[config.mk]
export PLATFORM = asap7
export DESIGN_NAME = maze_player
export DESIGN_NICKNAME = d
export VERILOG_FILES = /design/src/rtl/maze_pkg.sv /design/src/rtl/maze_wall_lookup.sv /design/src/rtl/maze_player.sv
export SDC_FILE = /design/constraint.sdc
export NUM_CORES = 1
export LEC_CHECK = 0
export BUFFER_PORTS_ARGS = -buffer_cell BUFx3_ASAP7_75t_R
export CAP_MARGIN = 40
export CORE_AREA = 1.5 1.5 19.1 19.3
export CORNER = BC
export CTS_BUF_LIST = BUFx8_ASAP7_75t_R
export DETAILED_ROUTE_END_ITERATION = 10
export DIE_AREA = 0 0 20.6 20.8
export GPL_TIMING_DRIVEN = 0
export MAX_ROUTING_LAYER = M5
export PLACE_DENSITY = 0.78
export RECOVER_POWER = 25
export SYNTH_ARGS = -nofsm -noshare
export SYNTH_HDL_FRONTEND = slang
export SYNTH_SLANG_ARGS = --single-unit
[constraint.sdc]
# times in ps, capacitances in fF
create_clock -name clk -period 580 [get_ports clk]
set_input_delay 116 -clock clk [delete_from_list [all_inputs] [get_ports clk]]
set_output_delay 116 -clock clk [all_outputs]
set_load 10 [all_outputs]
[src/rtl/maze_pkg.sv]
// Shared maze definitions: grid size, direction and player-state encodings, wall indexing.
package maze_pkg;

    localparam int unsigned COLS    = 10;
    localparam int unsigned ROWS    = 15;
    localparam int unsigned COORD_W = 4;
    localparam int unsigned MOVES_W = 10;

    // Row strides of the flattened wall vectors
    localparam int unsigned H_STRIDE = COLS;
    localparam int unsigned V_STRIDE = COLS + 1;

    typedef enum logic [1:0] {
        DIR_N = 2'd0,
        DIR_E = 2'd1,
        DIR_S = 2'd2,
        DIR_W = 2'd3
    } dir_e;

    typedef enum logic [1:0] {
        ST_WAIT_GEN = 2'd0,
        ST_IDLE     = 2'd1,
        ST_COOL     = 2'd2,
        ST_WON      = 2'd3
    } state_e;

endpackage

[src/rtl/maze_wall_lookup.sv]
// Combinational passability check for one step from (x,y) in direction dir.
module maze_wall_lookup
    import maze_pkg::*;
#(
    parameter int unsigned COLS = maze_pkg::COLS,
    parameter int unsigned ROWS = maze_pkg::ROWS,
    localparam int unsigned H_W  = COLS * ROWS + COLS,
    localparam int unsigned V_W  = (COLS + 1) * ROWS,
    localparam int unsigned HI_W = $clog2(H_W),
    localparam int unsigned VI_W = $clog2(V_W)
) (
    input  logic [COORD_W-1:0] x_i,
    input  logic [COORD_W-1:0] y_i,
    input  dir_e               dir_i,
    input  logic [H_W-1:0]     h_walls_i,
    input  logic [V_W-1:0]     v_walls_i,
    output logic               passable_c
);

    logic wall_n;
    logic wall_s;
    logic wall_w;
    logic wall_e;

    // Grid edges are decided from coordinates alone; outer wall bits are never trusted
    always_comb begin
        int unsigned xu;
        int unsigned yu;
        xu = 32'(x_i);
        yu = 32'(y_i);
        wall_n = h_walls_i[HI_W'(yu * COLS + xu)];
        wall_s = h_walls_i[HI_W'((yu + 1) * COLS + xu)];
        wall_w = v_walls_i[VI_W'(yu * (COLS + 1) + xu)];
        wall_e = v_walls_i[VI_W'(yu * (COLS + 1) + xu + 1)];
        passable_c = 1'b0;
        case (dir_i)
            DIR_N: passable_c = (y_i != '0) && !wall_n;
            DIR_E: passable_c = (x_i != COORD_W'(COLS - 1)) && !wall_e;
            DIR_S: passable_c = (y_i != COORD_W'(ROWS - 1)) && !wall_s;
            DIR_W: passable_c = (x_i != '0) && !wall_w;
            default: passable_c = 1'b0;
        endcase
    end

endmodule

[src/rtl/maze_player.sv]
// Player controller: waits for a generated maze, accepts moves, enforces cooldown and detects the exit.
module maze_player
    import maze_pkg::*;
#(
    parameter int unsigned COLS     = maze_pkg::COLS,
    parameter int unsigned ROWS     = maze_pkg::ROWS,
    parameter int unsigned COOLDOWN = 4,
    localparam int unsigned H_W   = COLS * ROWS + COLS,
    localparam int unsigned V_W   = (COLS + 1) * ROWS,
    localparam int unsigned CNT_W = (COOLDOWN == 0) ? 1 : $clog2(COOLDOWN + 1)
) (
    input  logic               clk,
    input  logic               rst,
    input  logic [H_W-1:0]     h_walls,
    input  logic [V_W-1:0]     v_walls,
    input  logic               maze_busy,
    input  logic               move_valid,
    input  logic [1:0]         move_dir,
    output logic               move_ready,
    output logic [COORD_W-1:0] player_x,
    output logic [COORD_W-1:0] player_y,
    output logic [MOVES_W-1:0] moves,
    output logic               blocked,
    output logic               won
);

    state_e             state_q, state_d;
    logic               armed_q, armed_d;
    logic [COORD_W-1:0] x_q, x_d;
    logic [COORD_W-1:0] y_q, y_d;
    logic [MOVES_W-1:0] moves_q, moves_d;
    logic               blocked_q, blocked_d;
    logic               ready_q, ready_d;
    logic               won_q, won_d;
    logic [CNT_W-1:0]   cnt_q, cnt_d;
    logic [COORD_W-1:0] tgt_x, tgt_y;
    logic               passable;

    maze_wall_lookup #(
        .COLS (COLS),
        .ROWS (ROWS)
    ) u_lookup (
        .x_i        (x_q),
        .y_i        (y_q),
        .dir_i      (dir_e'(move_dir)),
        .h_walls_i  (h_walls),
        .v_walls_i  (v_walls),
        .passable_c (passable)
    );

    always_ff @(posedge clk) begin
        if (rst) begin
            state_q   <= ST_WAIT_GEN;
            armed_q   <= 1'b0;
            x_q       <= '0;
            y_q       <= '0;
            moves_q   <= '0;
            blocked_q <= 1'b0;
            ready_q   <= 1'b0;
            won_q     <= 1'b0;
            cnt_q     <= '0;
        end else begin
            state_q   <= state_d;
            armed_q   <= armed_d;
            x_q       <= x_d;
            y_q       <= y_d;
            moves_q   <= moves_d;
            blocked_q <= blocked_d;
            ready_q   <= ready_d;
            won_q     <= won_d;
            cnt_q     <= cnt_d;
        end
    end

    always_comb begin
        state_d   = state_q;
        armed_d   = armed_q;
        x_d       = x_q;
        y_d       = y_q;
        moves_d   = moves_q;
        blocked_d = 1'b0;
        cnt_d     = cnt_q;
        tgt_x     = x_q;
        tgt_y     = y_q;

        case (dir_e'(move_dir))
            DIR_N: tgt_y = y_q - COORD_W'(1);
            DIR_E: tgt_x = x_q + COORD_W'(1);
            DIR_S: tgt_y = y_q + COORD_W'(1);
            DIR_W: tgt_x = x_q - COORD_W'(1);
            default: ;
        endcase

        case (state_q)
            ST_WAIT_GEN: begin
                if (maze_busy) begin
                    armed_d = 1'b1;
                end else if (armed_q) begin
                    armed_d = 1'b0;
                    state_d = ST_IDLE;
                end
            end
            ST_IDLE: begin
                if (move_valid) begin
                    cnt_d = CNT_W'(COOLDOWN);
                    if (passable) begin
                        x_d = tgt_x;
                        y_d = tgt_y;
                        if (moves_q != '1) moves_d = moves_q + MOVES_W'(1);
                    end else begin
                        blocked_d = 1'b1;
                    end
                    if (passable && tgt_x == COORD_W'(COLS - 1) && tgt_y == COORD_W'(ROWS - 1))
                        state_d = ST_WON;
                    else if (COOLDOWN != 0)
                        state_d = ST_COOL;
                end
            end
            ST_COOL: begin
                cnt_d = cnt_q - CNT_W'(1);
                if (cnt_q <= CNT_W'(1)) state_d = ST_IDLE;
            end
            ST_WON: ;
            default: state_d = ST_WAIT_GEN;
        endcase

        // Regeneration wins over any move accepted on the same edge
        if (maze_busy && state_q != ST_WAIT_GEN) begin
            state_d   = ST_WAIT_GEN;
            armed_d   = 1'b1;
            x_d       = '0;
            y_d       = '0;
            moves_d   = '0;
            blocked_d = 1'b0;
            cnt_d     = '0;
        end

        ready_d = (state_d == ST_IDLE);
        won_d   = (state_d == ST_WON);
    end

    assign move_ready = ready_q;
    assign player_x   = x_q;
    assign player_y   = y_q;
    assign moves      = moves_q;
    assign blocked    = blocked_q;
    assign won        = won_q;

endmodule

# After elaboration in Yosys (flattened, before gate mapping)
# Index checks and enable logic that the tools add are counted.
dict set report totals {
  reg_bits 27
  out_inout_bits 21
  word_cells 90
}
dict set report op_classes {
  add_sub_neg 11
  n_mul 3
  order_cmp 5
  eq_ne 13
  mux 24
  bitwise 2
  n_reduce_logical 23
}
# operator n
set op_table {}
lappend op_table {{$lt A8 B9 Y1 const B} 4}
lappend op_table {{$bmux W1 S8} 4}
lappend op_table {{$mul A32 B3 Y7 const B} 1}
lappend op_table {{$add A8 B4 Y8} 3}
lappend op_table {{$pmux W4 S2} 2}
lappend op_table {{$add A10 B1 Y10 const B} 1}
lappend op_table {{$mux W2} 5}
lappend op_table {{$ne A10 B10 Y1 const B} 1}
lappend op_table {{$mux W1} 9}
lappend op_table {{$add A4 B1 Y4 const B} 2}
lappend op_table {{$add A8 B1 Y8 const B} 1}
lappend op_table {{$eq A2 B2 Y1 const B} 4}
lappend op_table {{$eq A4 B4 Y1 const B} 2}
lappend op_table {{$mul A4 B4 Y8 const B} 1}
lappend op_table {{$ne A4 B4 Y1 const B} 2}
lappend op_table {{$reduce_bool A4 Y1} 2}
lappend op_table {{$sub A4 B1 Y4 const B} 2}
lappend op_table {{$logic_and A1 B1 Y1} 7}
lappend op_table {{$mul A4 B3 Y7 const B} 1}
lappend op_table {{$eq A2 B1 Y1 const B} 3}
lappend op_table {{$pmux W2 S3} 1}
lappend op_table {{$pmux W3 S2} 1}
lappend op_table {{$reduce_bool A2 Y1} 3}
lappend op_table {{$add A4 B1 Y5 const B} 1}
lappend op_table {{13 further kinds} 18}

# Longest topological paths before layout
# Gate-level depths: netlist (run 1).
dict set report depth {
  depth_word 15
  depth_mapped 22
  mapped_depth_nobuf 17
}

# By module
# From an unflattened synthesis (run 1), not the netlist that was laid out.
dict set report unflattened {
  hier_cells 1509
  hier_area_um2 146.923
}
# mod n_inst cells_per_inst area_per_inst_um2 seq_area_each_um2
set by_module_without_submodules {}
lappend by_module_without_submodules {maze_wall_lookup 1 1335 125.855 0.000}
lappend by_module_without_submodules {maze_player 1 174 21.068 7.873}

# Worst setup path before layout (run 1)
# No wires, ideal clock.
dict set report synth_path {
  path_kind {reg2reg}
  from {reg y_q[0], in the netlist player_y[0]}
  to {reg y_q[1], in the netlist player_y[1]}
  setup_ps 15.1
  arrival_ps 603.3
  slack_ps -38.4
  path_stages_with_launch 20
  period_less_slack_ps 618.4
  cell_sequence {DFFHQNx1 > BUFx6f > BUFx2 > BUFx2 > XNOR2x2 > XNOR2x2 > FAx1 > FAx1 > INVx1 > FAx1 > INVx1 > XNOR2x2 > AO21x1 > OA211x2 > OR4x1 > AOI221x1 > AO211x2 > BUFx3 > AND3x1 > OA21x2}
}
dict set report synth_between {
  elab_chain_cells 9
  elab_cells_between_ends 31
  classes_between {add/sub: 7; mul: 3; eq/ne: 1; mux: 10; reduce/logical: 10}
}
# item line
set synth_lines {}
lappend synth_lines {{from (decl)} maze_player.sv:30} ;# logic [COORD_W-1:0] y_q, y_d;
lappend synth_lines {{from (signal assigned)} maze_player.sv:66} ;# y_q <= y_d;
lappend synth_lines {{$add A4 B1 Y5 or $mul A4 B4 Y8 (tied branches)} {maze_wall_lookup.sv:32, maze_wall_lookup.sv:33, maze_wall_lookup.sv:34}}
lappend synth_lines {{$mul A32 B3 Y7 or $add A8 B4 Y8 (tied branches)} {maze_wall_lookup.sv:32, maze_wall_lookup.sv:33, maze_wall_lookup.sv:34}}
lappend synth_lines {{$add A8 B4 Y8 or $add A8 B1 Y8 (tied branches)} {maze_wall_lookup.sv:32, maze_wall_lookup.sv:34}}
lappend synth_lines {{$bmux W1 S8 (on tied branches)} {maze_wall_lookup.sv:32, maze_wall_lookup.sv:34}}
lappend synth_lines {{$mux W1 (on tied branches)} {maze_wall_lookup.sv:32, maze_wall_lookup.sv:34}}
lappend synth_lines {{$logic_not A1 Y1 (on tied branches)} {maze_wall_lookup.sv:39, maze_wall_lookup.sv:38}}
lappend synth_lines {{$logic_and A1 B1 Y1 (on tied branches)} {maze_wall_lookup.sv:39, maze_wall_lookup.sv:38}}
lappend synth_lines {{$pmux W1 S4} maze_wall_lookup.sv:36} ;# case (dir_i)
lappend synth_lines {{$reduce_and A3 Y1 (no source line)} -}
# Parallel ways exist; a longest one is shown, timed or not. The select of a mux whose other input is x is not followed.
# A chain may end at the register's enable or synchronous reset.

# Worst setup path after layout (run 1)
dict set report layout_path {
  from {reg y_q[0], in the netlist player_y[0]}
  to {reg x_q[3], in the netlist player_x[3]}
}
dict set report layout_between {
  elab_chain_cells 9
  elab_cells_between_ends 28
  classes_between {add/sub: 5; mul: 3; eq/ne: 1; mux: 9; reduce/logical: 10}
}
# item line
set layout_lines {}
lappend layout_lines {{$add A4 B1 Y5 or $mul A4 B4 Y8 (tied branches)} {maze_wall_lookup.sv:32, maze_wall_lookup.sv:33, maze_wall_lookup.sv:34}}
lappend layout_lines {{$mul A32 B3 Y7 or $add A8 B4 Y8 (tied branches)} {maze_wall_lookup.sv:32, maze_wall_lookup.sv:33, maze_wall_lookup.sv:34}}
lappend layout_lines {{$add A8 B4 Y8 or $add A8 B1 Y8 (tied branches)} {maze_wall_lookup.sv:32, maze_wall_lookup.sv:34}}
lappend layout_lines {{$bmux W1 S8 (on tied branches)} {maze_wall_lookup.sv:32, maze_wall_lookup.sv:34}}
lappend layout_lines {{$mux W1 (on tied branches)} {maze_wall_lookup.sv:32, maze_wall_lookup.sv:34}}
lappend layout_lines {{$logic_not A1 Y1 (on tied branches)} {maze_wall_lookup.sv:39, maze_wall_lookup.sv:38}}
lappend layout_lines {{$logic_and A1 B1 Y1 (on tied branches)} {maze_wall_lookup.sv:39, maze_wall_lookup.sv:38}}
lappend layout_lines {{$pmux W1 S4 (*)} maze_wall_lookup.sv:36}
lappend layout_lines {{$reduce_and A3 Y1 (no source line) (*)} -}
lappend layout_lines {{to (signal assigned)} maze_player.sv:55} ;# x_q <= '0;
lappend layout_lines {{to (signal assigned)} maze_player.sv:65} ;# x_q <= x_d;
lappend layout_lines {{to (decl)} maze_player.sv:29} ;# logic [COORD_W-1:0] x_q, x_d;
# Mark *: on every way between the ends. The rest lies on a longest branch, timed or not. The select of a mux whose other input is x is not followed.

==> results of run 1 <==
## layout by cell type (no fill, tap or decap), drive strengths merged, types with 6 or more instances in the layout
master and n:
OA211 288, DFFHQN 27, AND3 44, AO21 130, XNOR2 29, OAI21 11
OA33 6, AND2 114, AO221 8, NAND2 185, AO32 7, OR2 8
OR3 103, AOI21 41, OA21 38, OR4 31, AND4 18, BUF 499
INV 200, XOR2 7, AOI211 10, NOR2 18, FA 9
## report_power, final
group	total [uW]	internal, uW	switching, uW
Sequential	71.7	71.0	0.713
Combinational	240	143	96.2
Clock	47.0	24.2	22.9
Total	358	239	120
## state kept, by name (all words and copies together), names as in the netlist
signal	cells
player_y	4
moves	10
player_x	4
state_q	2
won	1
move_ready	1
armed_q	1
cnt_q	3
blocked	1
## worst max-delay path: stages, from the launching register on
cell,delay [ps]
DFFHQNx2,49
BUFx6f,21
BUFx12f,16
BUFx12f,15
XNOR2x2,25
XNOR2x2,28
FAx1,46
BUFx3,21
FAx1,16
INVx1,14
FAx1,39
BUFx3,23
INVx1,20
XNOR2x2,39
AO21x1,20
OA211x2,22
OR4x1,27
AOI221x1,19
AO211x2,30
BUFx6f,20
AND3x1,18
OA21x2,15
## metrics by stage
| stage | TNS (ps) | instances | setup slack, ps |
|---|---|---|---|
| final | 0 | 1996 | 20.3 |
| after global routing | 0 | 1996 | 3.97 |
| after CTS | 0 | 1986 | 3.37 |
| after detailed placement | -1743 | 1978 | -91.2 |
| after global placement | -1605 | 1978 | -85.5 |
| after floorplan | -47.7 | 1499 | -9.59 |
## layout make-up
cell class | count | area [sq um]
fillers | 1771 | 125
well taps | 130 | 3.79
plain buffers | 132 | 10.8
flip-flops and latches | 27 | 7.90
repair buffers | 364 | 31.8
clock buffers | 3 | 0.525
multi-input cells | 1140 | 119
clock inverters | 1 | 0.0583
inverters | 199 | 8.78
## layer usage
metal	up-vias	wire length, um	track usage
M7	-	0	-
M6	0	0	-
M5	0	383	0.0569
M4	316	962	0.0488
M3	1981	2630	0.303
M2	8593	1800	0.331
M1	6086	-	-
## final timing paths
path | to | slack, ps | cells past startpoint
min | armed_q | 47 | 2
max | player_x[3] | 20 | 21
min reg2reg | armed_q | 47 | 2
max reg2reg | player_x[3] | 20 | 21
## what timing repair did
action	CTS	global route
setup buffers	5	10
resized for setup	1	0
pin swaps	3	1
gates cloned	0	0
setup endpoints to repair	22	19
## cell families (layout without fill, tap and decap cells)
| logic type | after synthesis | after routing | share of synthesized area |
|---|---|---|---|
| compound gates | 565 | 565 | 0.438 |
| simple gates | 528 | 528 | 0.323 |
| buf+inv | 332 | 699 | 0.131 |
| xor+xnor | 36 | 36 | 0.0397 |
| flops | 27 | 27 | 0.0537 |
| fa+ha+maj | 11 | 11 | 0.0143 |
==> results.txt, run 1 <==
Outcome = complete, no violations
Clock edge transition at the registers on the reported setup and hold paths = 15 ps
Area leader, netlist = OA211x2
Cts bufs inserted = 3
Via Count = 17,000
Slew headroom = 0.556
CTS Hold Bufs = 0
Worst Path Max Fanout = 10
First-pass GRT wire length = 8.35 mm
Main synth FF type = DFFHQNx1
DIE AREA = 428 sq um
CP required = 609 ps
Htree depth = 1
Slew Viols, Final = 0
WL/cell = 2.89 um
Routed Wire Length = 5.78 mm
Fin area = 183 sq um
Clock root cell = BUFx8
GRT Overall Usage = 0.198
Hold slack = 46.9 ps
Crit path launch = player_y[0]
Distinct cells, synth = 47
Clk buf depth = 2
Total power = 358 uW
Worst Tran Pin Value = 142 ps
HPWL Detailed = 4.64 mm
Die width = 20.6 um
IO buf count = 349
Mapped cell area = 147 sq um
Most frequent cell after synthesis = OA211x2
Min Tclk post-route = 560 ps
Max rail drop VDD = 1.38 mV
Synth Area per Inst = 0.0978 sq um
Share of cells above drive strength 1 = 0.543
Row Count = 65
Total core area = 308 sq um
Worst-skew pair later-pin latency = 36 ps
Antenna Nets Post-Route = 0
GP Congestion = 0.765
Clock sinks = 27
Ys async rst share = 0
Placed cell areas = 181 sq um
Die H = 20.8 um
Drc violations = 0
PwrDens = 1960 nW/um^2
RSZ-0062 raised after global routing = no
Worst hold start = armed_q
Sequential-to-total area share from yosys stat = 0.0537
Fin crit share = 0.965
Arrival time worst endpoint = 588 ps
Vias in the first global route = 15,200
Fin Clk Skew = 2.07 ps
Top cell type's share of synthesized area = 0.229
Max Fclk = 1790 MHz
Lkg Pwr = 0.139 uW
Kind of critical path = reg2reg
Initial core utilization = 0.476
Final hold viol count = 0
Worst Setup Start Kind = flip-flop
Net count, final = 2,207
Top cells by count, synth = 288 x OA211x2, 194 x INVx1, 185 x NAND2x1
Area growth syn-to-layout = 24.9%
Max Cap Viol = 0
Reg2reg start = player_y[0]
CTS tree = done
Flops & latches, synth = 27
Number of vias per cell = 8.51
Syn Inst Count = 1,499
Total grt overflow = 0
Final Util = 0.595
Io pins = 352
Pre-antenna DRT Iters = 5
Worst setup EP type = flip-flop
First DRT Iteration DRCs = 610
Final setup fails = 0
Hold crit path type = reg2reg
Top post-synthesis cells by area = OA211x2 23%, NAND2x1 11%, AO21x1 7.8%
Syn Nets = 1,839
Largest net degree at the start of global routing = 16
Synthesis Warnings = 1
Diodes inserted = 0
(Power assumes the default switching activity.)
==> run 2, diff against run 1 <==
--- a/config.mk
+++ b/config.mk
@@ -18,4 +18,6 @@
 export RECOVER_POWER = 25
 export SYNTH_ARGS = -nofsm -noshare
 export SYNTH_HDL_FRONTEND = slang
+export SYNTH_HIERARCHICAL = 1
+export SYNTH_MINIMUM_KEEP_SIZE = 0
 export SYNTH_SLANG_ARGS = --single-unit
==> run 2 against run 1 <==
Non-clock buffer count is 19 higher. Routed wire length rose by 2.7%. Global-route usage is 0.45 points higher. Highest routed layer unchanged. Design area increased by 1.1%. Sequential share of layout area shrank 0.055 points. Count of clock-buffer cells in the layout is the same. Worst setup slack worse by 16 ps. Clock power is 4% higher. Via count increased by 1.4%. Register-to-register slack worse by 16 ps. Area after synthesis is 0.22% higher. Largest cell class unchanged. Maximum frequency fell by 2.9%.
==> results.txt, run 2 <==
Outcome = complete, no violations
Pre-antenna DRT Iters = 4
GP Congestion = 0.735
Max Fclk = 1740 MHz
Final std cells w/o fill = 2,022
Worst-skew pair later-pin latency = 36 ps
Main synth FF type = DFFHQNx1
Mapped cell area = 147 sq um
Via Count = 17,200
Worst Path Max Fanout = 5
Clock root cell = BUFx8
Hold slack = 39.5 ps
Antenna Nets Post-Route = 0
Cts bufs inserted = 3
Ys async rst share = 0
Clk buf depth = 2
Clock sinks = 27
Routed Wire Length = 5.93 mm
Commonest non-fill, non-tap cell in the layout = BUFx3
Row Count = 65
Hold crit path type = reg2reg
Number of vias per cell = 8.51
Die width = 20.6 um
GRT Overall Usage = 0.202
Final hold viol count = 0
Syn Inst Count = 1,509
Top cells by count, synth = 289 x OA211x2, 198 x NAND2x1, 196 x INVx1
Top cell type's share of synthesized area = 0.229
Die H = 20.8 um
Most frequent cells in the layout = 395 x BUFx3, 289 x OA211x2, 197 x NAND2x1, 189 x INVx1, 113 x BUFx2
Clock edge transition at the registers on the reported setup and hold paths = 15 ps
Synthesis Warnings = 33
Worst Setup Start Kind = flip-flop
Initial core utilization = 0.477
Fin crit share = 0.993
Diodes inserted = 0
Total core area = 308 sq um
First-pass GRT wire length = 8.53 mm
Synth Area per Inst = 0.0974 sq um
Area leader, netlist = OA211x2
Vias in the first global route = 15,400
PwrDens = 2130 nW/um^2
RSZ-0062 raised after global routing = yes
Largest register FFs = 10
Share of cells above drive strength 1 = 0.545
Min Tclk post-route = 576 ps
Setup TNS = 0 ps
Slew headroom = 0.656
Most frequent cell after synthesis = OA211x2
WL/cell = 2.93 um
First DRT Iteration DRCs = 635
Drc violations = 0
Top post-synthesis cells by area = OA211x2 23%, NAND2x1 12%, OR3x1 6.6%
Total power = 394 uW
Total grt overflow = 0
Lkg Pwr = 0.144 uW
HPWL Detailed = 4.80 mm
Arrival time worst endpoint = 603 ps
Final setup fails = 0
DIE AREA = 428 sq um
Slew Viols, Final = 0
CTS tree = done
Htree depth = 1
Largest net degree at the start of global routing = 17
Flops & latches, synth = 27
Placed Cells incl. Taps = 1,990
Io pins = 352
Area growth syn-to-layout = 26.0%
Syn Nets = 1,848
Worst Tran Pin Value = 110 ps
Net count, final = 2,232
Worst setup EP type = flip-flop
Fin Clk Skew = 2.05 ps
Max rail drop VDD = 1.60 mV
Kind of critical path = reg2reg
CP required = 607 ps
IO buf count = 351
Max Cap Viol = 0
Distinct cells, synth = 47
Sequential-to-total area share from yosys stat = 0.0536
[run 2: changes by cell type after synthesis, moves of 9 or more]
| cell | before | now |
|---|---|---|
| AOI21x1 | 41 | 25 |
| AO21x1 | 130 | 97 |
| AND2x2 | 113 | 91 |
| NAND2x1 | 185 | 198 |
| AND4x1 | 18 | 9 |
| AND3x1 | 43 | 81 |
| OR2x2 | 8 | 29 |
| OA21x2 | 38 | 18 |
[run 2: where the power goes]
group	switching, uW	leakage [uW]	internal, uW	total (uW)
clock network	24.2	0.000522	24.7	48.9
logic	113	0.139	161	273
registers	0.499	0.00449	71.1	71.6
[run 2: timing repair]
item | in CTS | in global routing
resized for setup | 10 | 8
hold buffers | 0 | 0
endpoints found under the setup margin | 21 | 14
setup buffers | 24 | 9
pin swaps | 14 | 17
[run 2: layout make-up]
type	instances	area, sq um
Fill cell	1742	123
Sequential cell	27	7.89
Buffer	131	10.5
Multi-Input combinational cell	1148	120
Clock buffer	3	0.525
Timing Repair Buffer	384	33.6
Clock inverter	1	0.0875
Tap cell	130	3.79
Inverter	198	8.91
[run 2: path summary, 6_finish.rpt]
kind,end,slack (ps),cells after the start,start
min,moves[9],40,1,moves[9]
max reg2reg,moves[9],4,24,player_y[2]
max,moves[9],4,24,player_y[2]
min reg2reg,moves[9],40,1,moves[9]
[run 2: worst max-delay path: stages, from the launching register on]
cell and delay, ps:
DFFHQNx1 45, INVx3 13, BUFx12f 15, XNOR2x2 22
XNOR2x2 28, FAx1 43, INVx1 20, FAx1 18
INVx1 15, FAx1 45, BUFx3 20, INVx4 8
AOI211x1 19, XNOR2x2 34, AND2x4 18, AO33x2 33
NOR3x1 9, OR3x1 14, AO22x2 21, NAND2x2 7
OR3x2 27, OR4x1 30, OR3x1 27, OR2x2 22
AOI21x1 9
[run 2: cells by family after synthesis]
| logic type | Yosys count | synth area share |
|---|---|---|
| compound gates | 504 | 0.393 |
| buf+inv | 334 | 0.131 |
| xor+xnor | 40 | 0.0439 |
| flops | 27 | 0.0536 |
| fa+ha+maj | 13 | 0.0156 |
| simple gates | 591 | 0.362 |
[run 2: metrics by stage]
stage	worst slack [ps]	utilization	instance area, sq um
after detailed placement	-124	0.591	182
final	3.86	0.601	185
after floorplan	-72.7	-	148
after global placement	-126	0.591	182
after CTS	1.10	0.599	184
after global routing	-8.79	0.601	185
[run 2: metal layers]
metal,GRT usage,vias up,wire length (um)
M1,-,6161,-
M2,0.322,8571,1800
M3,0.320,2090,2770
M4,0.0533,385,956
M5,0.0614,0,405
M6,-,0,0
M7,-,-,0
==> run 3, diff against run 2 <==
--- a/config.mk
+++ b/config.mk
@@ -7,14 +7,14 @@
 export LEC_CHECK = 0
 export BUFFER_PORTS_ARGS = -buffer_cell BUFx3_ASAP7_75t_R
 export CAP_MARGIN = 40
-export CORE_AREA = 1.5 1.5 19.1 19.3
+export CORE_AREA = 1.5 1.5 23.1 23.3
 export CORNER = BC
 export CTS_BUF_LIST = BUFx8_ASAP7_75t_R
 export DETAILED_ROUTE_END_ITERATION = 10
-export DIE_AREA = 0 0 20.6 20.8
+export DIE_AREA = 0 0 24.6 24.8
+export GPL_ROUTABILITY_DRIVEN = 0
 export GPL_TIMING_DRIVEN = 0
 export MAX_ROUTING_LAYER = M5
-export PLACE_DENSITY = 0.78
 export RECOVER_POWER = 25
 export SYNTH_ARGS = -nofsm -noshare
 export SYNTH_HDL_FRONTEND = slang
==> run 3 against run 2 <==
Sequential power is essentially flat. Sequential share of layout area is essentially flat. Final cell count grew 1.5%. Worst hold slack lost 0.88 ps. Via count grew 0.85%. Global-route usage shrank 4.6 points. Clock power grew 1%. Critical path type unchanged.
==> results.txt, run 3 (synthesis results as in run 2) <==
Outcome = complete, no violations
Total grt overflow = 0
Fin area = 186 sq um
Max Fclk = 1740 MHz
Clk buf depth = 2
Arrival time worst endpoint = 604 ps
Worst hold start = moves[9]
GRT Overall Usage = 0.157
Most frequent cells in the layout = 397 x BUFx3, 289 x OA211x2, 197 x NAND2x1, 189 x INVx1, 112 x BUFx2
Die width = 24.6 um
Hold endpoint = moves[9]
Worst-skew pair later-pin latency = 36 ps
Final hold viol count = 0
Drc violations = 0
Largest net degree at the start of global routing = 17
Pre-antenna DRT Iters = 4
CP Cell Sequence = INVx4 -> BUFx12f -> XNOR2x2 -> XNOR2x2 -> FAx1 -> INVx1 -> FAx1 -> INVx1 -> FAx1 -> BUFx3 -> INVx4 -> AOI211x1 -> XNOR2x2 -> AND2x4 -> AO33x2 -> NOR3x1 -> OR3x1 -> AO22x2 -> NAND2x2 -> OR3x2 -> OR4x1 -> OR3x1 -> NAND2x1 -> AND3x2
Final std cells w/o fill = 2,053
Diodes inserted = 0
Fin Clk Skew = 2.03 ps
Share of cells above drive strength 1 = 0.547
Crit path buf inv count = 6
WL/cell = 3.20 um
Fin crit share = 0.992
Initial core utilization = 0.316
Worst r2r dst = moves[8]
Worst Tran Pin Value = 77.8 ps
RSZ-0062 raised after global routing = yes
Io pins = 352
HPWL Detailed = 5.28 mm
Vias in the first global route = 15,400
Clock root cell = BUFx8
Slowest cell on crit path = DFFHQNx2
Min Tclk post-route = 575 ps
CTS tree = done
Worst-case reg-to-reg path depth = 24
Clock edge transition at the registers on the reported setup and hold paths = 15 ps
Reg2reg start = player_y[0]
Clock sinks = 27
First-pass GRT wire length = 9.26 mm
Slew Viols, Final = 0
WL M2 = 2.25 mm
Top Family by Delay on Critical Path = simple AND/OR/NAND/NOR gates
Post-Place Worst Slack = -122 ps
Crit path launch = player_y[0]
PwrDens = 2130 nW/um^2
Worst Setup Start Kind = flip-flop
M3 Wirelength = 3.07 mm
Worst setup EP type = flip-flop
Via Count = 17,400
Hold crit path type = reg2reg
Worst Path Max Fanout = 8
Kind of critical path = reg2reg
CP max stage delay = 49 ps
Routed Wire Length = 6.57 mm
Row Count = 80
Detail Route M4 WL = 869 um
CP required = 609 ps
Largest register FFs = 10
First DRT Iteration DRCs = 597
Max Cap Viol = 0
Net count, final = 2,233
Area growth syn-to-layout = 26.7%
Lkg Pwr = 0.144 uW
Die H = 24.8 um
Number of vias per cell = 8.45
Slew headroom = 0.757
CTS Hold Bufs = 0
Worst Hold Depth = 1
Placed cell areas = 183 sq um
Final setup fails = 0
Fin worst setup slack = 4.69 ps
Htree depth = 1
IO buf count = 351
Worst R2R Setup Slack = 5 ps
Antenna Nets Post-Route = 0
Total core area = 465 sq um
Placed Cells incl. Taps = 2,020
Commonest non-fill, non-tap cell in the layout = BUFx3
Max rail drop VDD = 1.58 mV
DIE AREA = 610 sq um
Cts bufs inserted = 3
## run 3: cell types whose count changed in the layout (fill, tap and decap cells not counted), sizes merged
cell / delta
BUF: +1
## run 3: worst max-delay path by stage
stage,end,slack (ps),depth (start not counted)
floorplan,moves[8],-73,27
global placement,moves[8],-123,25
finish,moves[8],5,24
CTS,moves[9],2,25
global route,moves[8],-13,24
detailed placement,moves[8],-122,25
## run 3: what timing repair did
action,CTS,global route
endpoints found under the hold margin,0,0
pin swaps,15,18
gates resized for setup,15,7
setup buffers,22,12
endpoints found under the setup margin,21,15
## run 3: report_power, final
| group | switching (uW) | total (uW) | internal, uW |
|---|---|---|---|
| combinational | 115 | 276 | 161 |
| clock | 24.7 | 49.4 | 24.7 |
| sequential | 0.502 | 71.6 | 71.1 |
## run 3: layout make-up
| type | instances | area, sq um |
|---|---|---|
| fill | 2518 | 279 |
| multi-input combinational | 1148 | 120 |
| timing repair buffer | 385 | 33.7 |
| buffer | 131 | 10.4 |
| inverter | 198 | 8.92 |
| sequential | 27 | 7.89 |
| tap | 160 | 4.67 |
| clock buffer | 3 | 0.525 |
| clock inverter | 1 | 0.0875 |
## run 3: layer usage
| metal | GRT usage | part of all wire | vias up |
|---|---|---|---|
| M6 | - | 0 | 0 |
| M3 | 0.247 | 0.47 | 1891 |
| M2 | 0.264 | 0.34 | 8928 |
| M5 | 0.0360 | 0.058 | 0 |
| M7 | - | 0 | - |
| M4 | 0.0381 | 0.13 | 372 |
| M1 | - | - | 6163 |
## run 3: per-stage QoR
step	TNS [ps]	hold slack, ps	util	power (uW)
floorplan	-826	36.8	-	238
global placement	-1833	38.5	0.393	341
detailed placement	-1828	38.4	0.393	342
CTS	0	38.7	0.398	393
global route	-28.2	40.1	0.400	406
finish	0	38.6	0.400	397
## run 3: worst reg2reg max path, stage by stage (launching register included)
cell and delay, ps:
DFFHQNx2 49, INVx4 11, BUFx12f 16, XNOR2x2 23, XNOR2x2 28, FAx1 41
INVx1 20, FAx1 17, INVx1 14, FAx1 44, BUFx3 21, INVx4 9
AOI211x1 21, XNOR2x2 37, AND2x4 19, AO33x2 31, NOR3x1 9, OR3x1 13
AO22x2 21, NAND2x2 8, OR3x2 27, OR4x1 32, OR3x1 27, NAND2x1 12
AND3x2 20
